## src/rtl/etroc1_pkg.sv

```systemverilog
// Shared types and helpers for the ETROC1 L1 trigger scheduler.
package etroc1_pkg;

    localparam int WORD_W    = 30;
    localparam int HDR_PAD_W = 14;
    localparam int TRL_PAD_W = 25;

    typedef enum logic [1:0] {
        DT_IDLE = 2'b00,
        DT_HDR  = 2'b01,
        DT_DATA = 2'b10,
        DT_TRL  = 2'b11
    } dtype_e;

    typedef enum logic [1:0] {
        S_IDLE,
        S_HDR,
        S_SCAN,
        S_TRL
    } state_e;

    // One queued trigger: event counter and look-back RAM address.
    typedef struct packed {
        logic [7:0] l1cnt;
        logic [7:0] rdaddr;
    } trig_t;

    function automatic logic [4:0] popcount16(input logic [15:0] m);
        logic [4:0] n;
        n = '0;
        for (int i = 0; i < 16; i++) begin
            n = n + {4'b0000, m[i]};
        end
        return n;
    endfunction

    // Lowest set index of the remaining mask (0 when the mask is empty).
    function automatic logic [3:0] first_set(input logic [15:0] m);
        logic [3:0] idx;
        idx = '0;
        for (int i = 15; i >= 0; i--) begin
            if (m[i]) begin
                idx = 4'(i);
            end
        end
        return idx;
    endfunction

    function automatic logic [WORD_W-1:0] make_header(input trig_t t);
        return {{HDR_PAD_W{1'b0}}, t.l1cnt, t.rdaddr};
    endfunction

    function automatic logic [WORD_W-1:0] make_trailer(input logic [4:0] npix);
        return {{TRL_PAD_W{1'b0}}, npix};
    endfunction

endpackage

```

## src/rtl/etroc1_trig_fifo.sv

```systemverilog
// Trigger FIFO: DEPTH entries of {l1cnt, rdaddr}; a push while full is
// accepted only when a pop happens in the same cycle.
module etroc1_trig_fifo
    import etroc1_pkg::*;
#(
    parameter int DEPTH = 4
) (
    input  logic  clock,
    input  logic  reset,
    input  logic  push,
    input  trig_t wdata,
    input  logic  pop,
    output trig_t rdata,
    output logic  full,
    output logic  empty
);

    localparam int AW = $clog2(DEPTH);

    logic [AW:0] wr_ptr;
    logic [AW:0] rd_ptr;
    trig_t       mem [DEPTH];
    logic        do_push;
    logic        do_pop;

    assign empty   = (wr_ptr == rd_ptr);
    assign full    = (wr_ptr[AW] != rd_ptr[AW]) && (wr_ptr[AW-1:0] == rd_ptr[AW-1:0]);
    assign do_pop  = pop && !empty;
    assign do_push = push && (!full || do_pop);
    assign rdata   = mem[rd_ptr[AW-1:0]];

    // Pointer update; the extra MSB tells full from empty.
    always_ff @(posedge clock or posedge reset) begin
        // NOTE: sequential state uses <= so every flop samples pre-edge values.
        if (reset) begin
            wr_ptr <= '0;
            rd_ptr <= '0;
        end else begin
            if (do_push) wr_ptr <= wr_ptr + (AW+1)'(1);
            if (do_pop)  rd_ptr <= rd_ptr + (AW+1)'(1);
        end
    end

    // Entry storage.
    always_ff @(posedge clock) begin
        // NOTE: storage is not reset; the pointers alone define which entries are valid.
        if (do_push) mem[wr_ptr[AW-1:0]] <= wdata;
    end

endmodule

```

## src/rtl/etroc1_l1_sched.sv

```systemverilog
// ETROC1 L1 scheduler: BX write pointer, trigger queue and framed readout.
module etroc1_l1_sched
    import etroc1_pkg::*;
#(
    parameter int L1_LATENCY = 100,
    parameter int TRIG_DEPTH = 4
) (
    input  logic        clock,
    input  logic        reset,
    input  logic        l1acc,
    input  logic        bc0,
    input  logic [15:0] roi,
    input  logic [29:0] din0,
    input  logic [29:0] din1,
    input  logic [29:0] din2,
    input  logic [29:0] din3,
    output logic        we,
    output logic [7:0]  addr,
    output logic [3:0]  roe,
    output logic [29:0] dout,
    output logic [1:0]  dtype,
    output logic        busy,
    output logic        overflow
);

    localparam logic [7:0] LAT8 = 8'(L1_LATENCY);

    logic [7:0]  bcid;
    logic [7:0]  l1cnt;
    state_e      state;
    trig_t       ev;
    logic [15:0] mask_rem;
    logic [4:0]  npix;
    logic [29:0] dout_q;
    dtype_e      dtype_q;

    trig_t       push_entry;
    trig_t       fifo_rdata;
    logic        fifo_full;
    logic        fifo_empty;
    logic        pop;
    logic        scanning;
    logic [3:0]  cur_idx;
    logic [15:0] mask_next;
    logic [29:0] col_word;

    assign pop        = (state == S_IDLE) && !fifo_empty;
    assign push_entry = {l1cnt, bcid - LAT8};
    assign scanning   = (state == S_SCAN);
    assign cur_idx    = first_set(mask_rem);
    assign mask_next  = mask_rem & ~(16'd1 << cur_idx);

    etroc1_trig_fifo #(
        .DEPTH(TRIG_DEPTH)
    ) u_fifo (
        .clock(clock),
        .reset(reset),
        .push (l1acc),
        .wdata(push_entry),
        .pop  (pop),
        .rdata(fifo_rdata),
        .full (fifo_full),
        .empty(fifo_empty)
    );

    // BX counter, trigger counter and sticky drop flag.
    always_ff @(posedge clock or posedge reset) begin
        if (reset) begin
            bcid     <= '0;
            l1cnt    <= '0;
            overflow <= 1'b0;
        end else begin
            bcid <= bc0 ? 8'd0 : bcid + 8'd1;
            if (l1acc) l1cnt <= l1cnt + 8'd1;
            if (l1acc && fifo_full && !pop) overflow <= 1'b1;
        end
    end

    // Event framing FSM with registered output word.
    always_ff @(posedge clock or posedge reset) begin
        if (reset) begin
            state    <= S_IDLE;
            ev       <= '0;
            mask_rem <= '0;
            npix     <= '0;
            dout_q   <= '0;
            dtype_q  <= DT_IDLE;
        end else begin
            case (state)
                S_IDLE: begin
                    dout_q  <= '0;
                    dtype_q <= DT_IDLE;
                    if (!fifo_empty) begin
                        ev       <= fifo_rdata;
                        mask_rem <= roi;
                        npix     <= popcount16(roi);
                        state    <= S_HDR;
                    end
                end
                S_HDR: begin
                    dout_q  <= make_header(ev);
                    dtype_q <= DT_HDR;
                    state   <= (mask_rem != 16'd0) ? S_SCAN : S_TRL;
                end
                S_SCAN: begin
                    dout_q   <= col_word;
                    dtype_q  <= DT_DATA;
                    mask_rem <= mask_next;
                    if (mask_next == 16'd0) state <= S_TRL;
                end
                S_TRL: begin
                    dout_q  <= make_trailer(npix);
                    dtype_q <= DT_TRL;
                    state   <= S_IDLE;
                end
                default: state <= S_IDLE;
            endcase
        end
    end

    // Column bus select for the pixel being read this cycle.
    always_comb begin
        // NOTE: a default before the case keeps every path assigned, so no latch is inferred.
        col_word = din0;
        case (cur_idx[1:0])
            2'd0: col_word = din0;
            2'd1: col_word = din1;
            2'd2: col_word = din2;
            2'd3: col_word = din3;
            default: col_word = din0;
        endcase
    end

    // RAM side: write at bcid except while scanning, when the latched read address is driven.
    assign we    = !reset && !scanning;
    assign addr  = scanning ? ev.rdaddr : bcid;
    assign roe   = scanning ? (4'b0001 << cur_idx[3:2]) : 4'b0000;
    assign busy  = (state != S_IDLE) || !fifo_empty;
    assign dout  = dout_q;
    assign dtype = dtype_q;

endmodule

```

## config.mk

```make
export PLATFORM = ihp-sg13g2
export DESIGN_NAME = etroc1_l1_sched
export DESIGN_NICKNAME = d
export VERILOG_FILES = /design/src/rtl/etroc1_pkg.sv /design/src/rtl/etroc1_trig_fifo.sv /design/src/rtl/etroc1_l1_sched.sv
export SDC_FILE = /design/constraint.sdc
export NUM_CORES = 1
export LEC_CHECK = 0
export BUFFER_PORTS_ARGS = -buffer_cell sg13g2_buf_4
export CAP_MARGIN = 20
export CORE_MARGIN = 17
export CORE_UTILIZATION = 30
export DETAILED_ROUTE_END_ITERATION = 7
export SYNTH_ARGS = -nofsm -noshare
export SYNTH_HDL_FRONTEND = slang
export SYNTH_SLANG_ARGS = --single-unit
```

## constraint.sdc

```tcl
create_clock -name clock -period 3.7 [get_ports clock]
set_input_delay 0.74 -clock clock [delete_from_list [all_inputs] [get_ports clock]]
set_output_delay 0.74 -clock clock [all_outputs]
set_load 0.005 [all_outputs]
```

Yosys cells after proc, flatten, opt, wreduce, memory -nomap -nowiden. Memory sizes are Yosys's and may differ from the RTL's. A register that Yosys moved wholly into a read port is not among the register bits. Cells that the tools add are included.

Bitwise operators: 3. Muxes and demuxes: 30. Reduce and logical (&&, ||, !) cells: 23. Divide/modulo/power cells: 0. Add/subtract/negate cells: 20. Equal/unequal tests: 11. Shifts and indexed selects: 2. $mul: 0. Order comparisons: 0.

Operators with widths (count): $pmux 30 s4 (2); $mux 4 (17); $add 5x1->5 (11); $pmux 16 s2 (1); $add 8x1->8 const B (2); $and 16x16->16 (1); $logic_not 16->1 (1); $mux 16 (1); $mux 8 (2); $not 16->16 (1); $pmux 2 s4 (2); $reduce_bool 16->1 (1); $shl 1x4->16 const A (1); $eq 2x2->1 const B (4); $sub 8x7->8 const B (1); $logic_and 1x1->1 (7); $add 3x1->3 const B (2); $reduce_and 2->1 (3); $add 4x1->5 (1); $logic_not 1->1 (5); $add 3x1->4 (1); $eq 2x1->1 const B (2); $logic_not 2->1 (2); $mux 2 (2); other kinds (12) (16).

Word-level logic and storage cells: 100. Bits in latches: 0. Output and inout bits: 47. Memories kept: 1. Bits in registers: 78. Bits in writable memories: 64. Memory bits (read-only): 0. Bits of input ports: 140.

Memory list: u_fifo.mem (depth 4, bits a word 16, read ports 1, clocked after memory_dff 1, wr ports 1, line etroc1_trig_fifo.sv:22) `trig_t mem [DEPTH];`.

Depth between registers and ports, before layout. Gate-level depths: netlist of the first run.

Depth in word-level cells: 22. Mapped depth: 14. Mapped depth without buffers: 10.

By module. A second synthesis of the first run with hierarchy kept.

Cells, all modules: 832. Area, all modules: 15768.0 um^2.

Modules (own cells, without submodules): etroc1_l1_sched (times used 1, seq. area each 4311.0 um^2, cells an instance 643, area an instance 9987.4 um^2); etroc1_trig_fifo (times used 1, seq. area each 3429.2 um^2, cells an instance 189, area an instance 5780.7 um^2).

Least setup slack after synthesis of the first run. Ideal clock, no wire load.

Path kind: input port to flip-flop. Start point: input port roi[7]. End point: register npix[2]. Path slack: 1.294 ns. Library setup time: 0.128 ns. Stages: 13. Data arrival time: 2.278 ns. Cells stage by stage: buf_8 > xnor2_1 > xnor2_1 > buf_8 > xor2_1 > mux2_1 > or4_1 > and3_1 > buf_8 > o21ai_1 > a221oi_1 > xnor2_1 > o21ai_1.

Cells in the longest elaborated chain, start to end: 9.

RTL lines: start, declared (line etroc1_l1_sched.sv:12) `input logic [15:0] roi,`; $add 5x1->5 (9 in a row) (line etroc1_pkg.sv:32) `n = n + {4'b0000, m[i]};`; end signal, assigned (line etroc1_l1_sched.sv:96) `npix <= popcount16(roi);`; end, declared (line etroc1_l1_sched.sv:33) `logic [4:0] npix;`.

No other way between the ends. A chain may end at the register's enable or synchronous reset.

Worst setup path in the final report of the first run.
Start point: register state[0]. End point: output port addr[7].

Cells in the longest elaborated chain, start to end: 2.

RTL lines: start, declared (line etroc1_l1_sched.sv:30) `state_e state;`; start signal, assigned (line etroc1_l1_sched.sv:103) `state <= (mask_rem != 16'd0) ? S_SCAN : S_TRL;`; $eq 2x2->1 (line etroc1_l1_sched.sv:49) `assign scanning = (state == S_SCAN);`; $mux 8 (line etroc1_l1_sched.sv:136) `assign addr = scanning ? ev.rdaddr : bcid;`; end, declared (line etroc1_l1_sched.sv:18) `output logic [7:0] addr,`.

No other way between the ends.

==> results.ini, run 1 <==
[status]
outcome=finished, violations left
violations=max-fanout violations

[setup_path]
cp_cell_sequence=inv_1, nand2_1, buf_1, buf_1, mux2_1, buf_4
arrival_ns=1.84
crit_top_cell=buf_1
cp.required_ns=2.96
crit_family=buffers and inverters
critPathKind=reg -> out
end_kind=output pin
critPathBufInv=4
crit_path_start_kind=flip-flop
cpMaxStageDelayCell=buf_1
critPathMaxStageDelay_ns=0.28
critPathMaxFanout=8

[clocking]
clk_latency_ns=0.37
clk_root_buffer_cell=buf_8
clkTransAtPathRegs_ns=0.03
cts_tree=done
postCtsSetupBuffers=0
cts_made_buffers=49
ctsHoldBuffers=0
clock_sinks=158
cts.path.max_buffers=3
cts_resized=0
cts_max_level=5

[min_path]
hold_path_class=reg -> reg

[power_and_ir_drop]
combPwrFrac=0.334
p_clk_frac=0.228
leakagePower_uw=2.14
power.net_switching_uw=2280
cellPowerDensity_nw_per_um2=405
intPower_uw=5870
swShare=0.279
sequentialPowerShare=0.439
irDropWorstVdd_mv=9.27

[finish]
area_growth_syn_to_layout_pct=27.6
nNetsFinal=1302
final_common_cell=buf_4
antenna_cells=0
drive_above_1_share=0.207
layout_common_cells=186 x buf_4, 158 x dfrbpq_1, 78 x o21ai_1

[floorplan]
fp.dieW_um=263
start_util=0.304
die_area_um2=69400
rows=60
num_io_pins=187
core_area_um2=51900
tap_cells=0
die_h_um=263

[sta]
drv_fanout=1
rsz0062_at_grt=no
fin_skew_ns=0.00742
fin_tns_setup_ns=0
period_needed_ns=2.58
setup_viol=0
fin_hold_ws_ns=0.283
finalHoldViolCount=0
worst_slew_pin_slew_ns=0.430
final-max-slew-violation-count=0
post-route-period-util=0.698
slew_headroom=0.828
layout_setup_ws_ns=1.12
timing.fmax_mhz=387

[placed_design]
gp_congestion=0.500
place_ws_ns=1.00
portBuffers=186
hpwl_um=29400

[drt]
firstDrtPassIters=4
vias=7139
routed_wl_um=36200
drtIter0Drc=339
wl_per_cell_um=31.1
vias_per_cell=6.14
top_layer_used=Metal5
antenna_left=0
route.metal4.wl_um=963
wl_metal3_um=17900
drt-metal2-wl_um=17300
drc=0

[synth]
ys_seq_area_frac=0.491
synth_flop_cell=dfrbpq_1
synth_cell_type_count=36
syn_inst=876
syn_area_um2=15800
synth_warnings=1
synth-seq-cells=158
syn_area_per_cell_um2=18.0

[global_route]
antenna_found_initial=0
grt_first_pass_wirelength_um=54000
track_usage=0.0675
grt_pass1_vias=7562
grt_max_degree=17
grt_remaining_overflow=0

[flow_run]
drv_cap=0

[final timing paths]
kind	startpoint	endpoint	slack (ns)	cells after the start
max	state[0]$_DFFE_PP0P_	addr[7]	1.12	6
min	u_fifo.mem[3][14]$_DFFE_PP_	u_fifo.mem[3][14]$_DFFE_PP_	0.28	2
max reg2reg	mask_rem[15]$_DFFE_PP0P_	dout[14]$_DFF_PP0_	1.29	11
min reg2reg	u_fifo.mem[3][14]$_DFFE_PP_	u_fifo.mem[3][14]$_DFFE_PP_	0.28	2
max in group asynchronous	reset	dout[21]$_DFF_PP0_	2.07	6
min in group asynchronous	reset	npix[4]$_DFFE_PP0P_	0.73	2
[synthesized netlist by cell type (5+ instances only)]
| library cell | count | share of area |
|---|---|---|
| nor2b_1 | 8 | 0.0046 |
| a21oi_1 | 54 | 0.031 |
| nor3_1 | 14 | 0.0080 |
| buf_8 | 5 | 0.0075 |
| xor2_1 | 13 | 0.012 |
| nor2_1 | 37 | 0.017 |
| inv_1 | 40 | 0.014 |
| buf_1 | 76 | 0.035 |
| and2_1 | 25 | 0.014 |
| mux4_1 | 16 | 0.039 |
| dfrbpq_1 | 158 | 0.49 |
| a22oi_1 | 38 | 0.026 |
| or2_1 | 11 | 0.0063 |
| a221oi_1 | 40 | 0.037 |
| nand2b_1 | 18 | 0.010 |
| nand3_1 | 15 | 0.0086 |
| a21o_1 | 11 | 0.0089 |
| buf_2 | 5 | 0.0029 |
| o21ai_1 | 78 | 0.045 |
| mux2_1 | 76 | 0.087 |
| xnor2_1 | 36 | 0.033 |
| nand2_1 | 76 | 0.035 |
[worst reg2reg max path, delay by kind of cell, from the launching register on]
family,cells,stage delay [ns]
AOI/OAI and AO/OA,7,1.21
buffers and inverters,2,0.49
DFF,1,0.24
and+or+nand+nor,2,0.31
[routing by layer]
metal   vias to the layer above  GRT usage
Metal1                     3730          -
Metal4                        2    0.00124
Metal2                     3263      0.152
Metal3                      144      0.120
Metal5                        -          0
[per-stage QoR]
stage / instance area, um2 / std cells / power, uW / util
4_1_cts: 20100 / 1162 / 8200 / 0.388
2_1_floorplan: 16200 / 939 / 5360 / -
6_report: 20100 / 1162 / 8160 / 0.388
5_1_grt: 20100 / 1162 / 8580 / 0.388
3_3_place_gp: 18600 / 1111 / 6280 / 0.358
3_5_place_dp: 18600 / 1111 / 6320 / 0.358
[cells by family after synthesis]
group,Yosys count,share of synthesized area
AOI/OAI and AO/OA,222,0.149
xor gates and xnor gates,49,0.0451
buffers and inverters,132,0.0700
DFF,158,0.491
muxes,92,0.126
other,1,0.000460
and+or+nand+nor,222,0.119
[power groups by stage]
stage               logic, uW  clock network, uW  registers [uW]
detailed placement       2720                  0            3600
global route             2990               1950            3640
floorplan                1940                  0            3420
finish                   2720               1860            3580
global placement         2700                  0            3580
CTS                      2740               1880            3580
[state kept, by name (all words and copies together), names as in the netlist]
signal,flops
bcid,8
dtype,2
dout,30
overflow,1
u_fifo.wr_ptr,3
l1cnt,8
mask_rem,16
npix,5
ev,16
u_fifo.rd_ptr,3
state,2
u_fifo.mem,64
[area by class of cell]
| type | count | area [um2] |
|---|---|---|
| timing repair buffer | 263 | 3260 |
| clock inverter | 2 | 10.9 |
| tie | 64 | 464 |
| multi-input combinational | 585 | 6930 |
| fill | 3156 | 31800 |
| inverter | 41 | 225 |
| sequential | 158 | 7740 |
| clock buffer | 49 | 1500 |
No activity file was read; power rests on OpenSTA's default activity.
==> run 2: changes to the inputs <==
Clock period 3.7 ns to 2.3 ns, I/O delays scaled along.
==> results.ini, run 2 (synthesis results as in run 1) <==
[clocking]
cts_tree=done
cts_max_level=5
clkTransAtPathRegs_ns=0.03
clk_latency_ns=0.37
cts.path.max_buffers=3
postCtsSetupBuffers=0
cts_made_buffers=49
clock_sinks=158
cts_resized=0
ctsHoldBuffers=0
clk_root_buffer_cell=buf_8

[drt]
drc=0
firstDrtPassIters=4
vias_per_cell=6.13
wl_per_cell_um=30.9
vias=7223
antenna_left=0
drtIter0Drc=399
routed_wl_um=36500

[finish]
largest_register_ffs=64
final_common_cell=buf_4
regArea_um2=7740
layout_common_cells=186 x buf_4, 158 x dfrbpq_1, 84 x buf_1
drive_above_1_share=0.212
antenna_cells=0
post-route-util=0.391
multiInputGateArea_um2=6930
nNetsFinal=1318
nFillCells=3155
area_growth_syn_to_layout_pct=28.7

[placed_design]
portBuffers=186
hpwl_um=29700
gp_congestion=0.496

[global_route]
grt_max_degree=17
grt_first_pass_wirelength_um=54400
grt_remaining_overflow=0
track_usage=0.0683
antenna_found_initial=0
grt_pass1_vias=7587

[sta]
setup_viol=0
rsz0062_at_grt=no
slew_headroom=0.839
fin_skew_ns=0.00529
drv_fanout=1
finalHoldViolCount=0
timing.fmax_mhz=469
worst_slew_pin_slew_ns=0.405
fin_tns_setup_ns=0
final-max-slew-violation-count=0
post-route-period-util=0.927
period_needed_ns=2.13

[power_and_ir_drop]
intPower_uw=9560
combPwrFrac=0.341
swShare=0.279
cellPowerDensity_nw_per_um2=653
sequentialPowerShare=0.433
irDropWorstVdd_mv=10.6
p_clk_frac=0.226
leakagePower_uw=2.13
power.net_switching_uw=3700

[floorplan]
num_io_pins=187
fp.dieW_um=263
core_area_um2=51900
die_area_um2=69400
start_util=0.304
rows=60
die_h_um=263
tap_cells=0

[setup_path]
crit_path_start_kind=flip-flop
critPathBufInv=2
crit_top_cell=a21oi_1
critPathMaxStageDelay_ns=0.28
cp_cell_sequence=nand2b_1, a21oi_1, o21ai_1, a221oi_1, o21ai_1, a21oi_1, and2_1, buf_8, buf_1, a221oi_1, a21oi_1
critPathKind=reg -> reg
arrival_ns=2.37
cpMaxStageDelayCell=o21ai_1
critPathMaxFanout=8
crit_family=compound AO/OA/AOI/OAI gates
end_kind=flip-flop
cp.required_ns=2.54

[min_path]
hold_path_class=in -> reg

[status]
outcome=finished, violations left
violations=max-fanout violations

[flow_run]
drv_cap=0

-- run 2: power groups by stage --
stage | clock, uW | sequential [uW] | combinational (uW)
2_1_floorplan | 0 | 5500 | 3120
3_3_place_gp | 0 | 5760 | 4490
3_5_place_dp | 0 | 5780 | 4530
4_1_cts | 3010 | 5760 | 4560
5_1_grt | 3130 | 5850 | 4980
6_report | 2990 | 5750 | 4520
-- run 2: final cells by class --
class	count	area share
Multi-Input combinational cell	585	0.341
Tie cell	64	0.0229
Timing Repair Buffer	279	0.169
Inverter	41	0.0111
Clock buffer	49	0.0741
Sequential cell	158	0.381
Clock inverter	2	0.000536
-- run 2: final timing paths --
check,to,cells after the start,slack [ns],from
max in group asynchronous,npix[1]$_DFFE_PP0P_,4,1.29,reset
setup / recovery,dout[22]$_DFF_PP0_,11,0.17,mask_rem[14]$_DFFE_PP0P_
setup reg to reg,dout[22]$_DFF_PP0_,11,0.17,mask_rem[14]$_DFFE_PP0P_
hold / removal,bcid[0]$_DFF_PP0_,2,0.25,bc0
hold reg to reg,dout[11]$_DFF_PP0_,2,0.28,ev[11]$_DFFE_PP0P_
min in group asynchronous,mask_rem[6]$_DFFE_PP0P_,2,0.43,reset
-- run 2: worst reg2reg max path: stages, from the launching register on --
cell      delay, ns
dfrbpq_1       0.23
nand2b_1       0.10
a21oi_1        0.07
o21ai_1        0.10
a221oi_1       0.11
o21ai_1        0.28
a21oi_1        0.24
and2_1         0.22
buf_8          0.14
buf_1          0.16
a221oi_1       0.26
a21oi_1        0.10
-- run 2: layer usage --
metal   wire [um]  global-route usage  vias to the layer above
Metal4        917             0.00124                        4
Metal1          -                   -                     3761
Metal3      18200               0.121                      161
Metal2      17300               0.153                     3297
Metal5         73            0.000349                        -
-- run 2: stage by stage --
stage                     std cells  cell area (um2)  setup WS [ns]  hold WS [ns]  power (uW)
final                          1178            20300          0.169         0.247       13300
after global routing           1178            20300         0.0798         0.218       14000
after CTS                      1178            20300          0.229         0.224       13300
after detailed placement       1127            18800         -0.141         0.277       10300
after global placement         1127            18800        -0.0709         0.273       10200
after floorplan                 939            16200         0.0106         0.191        8630
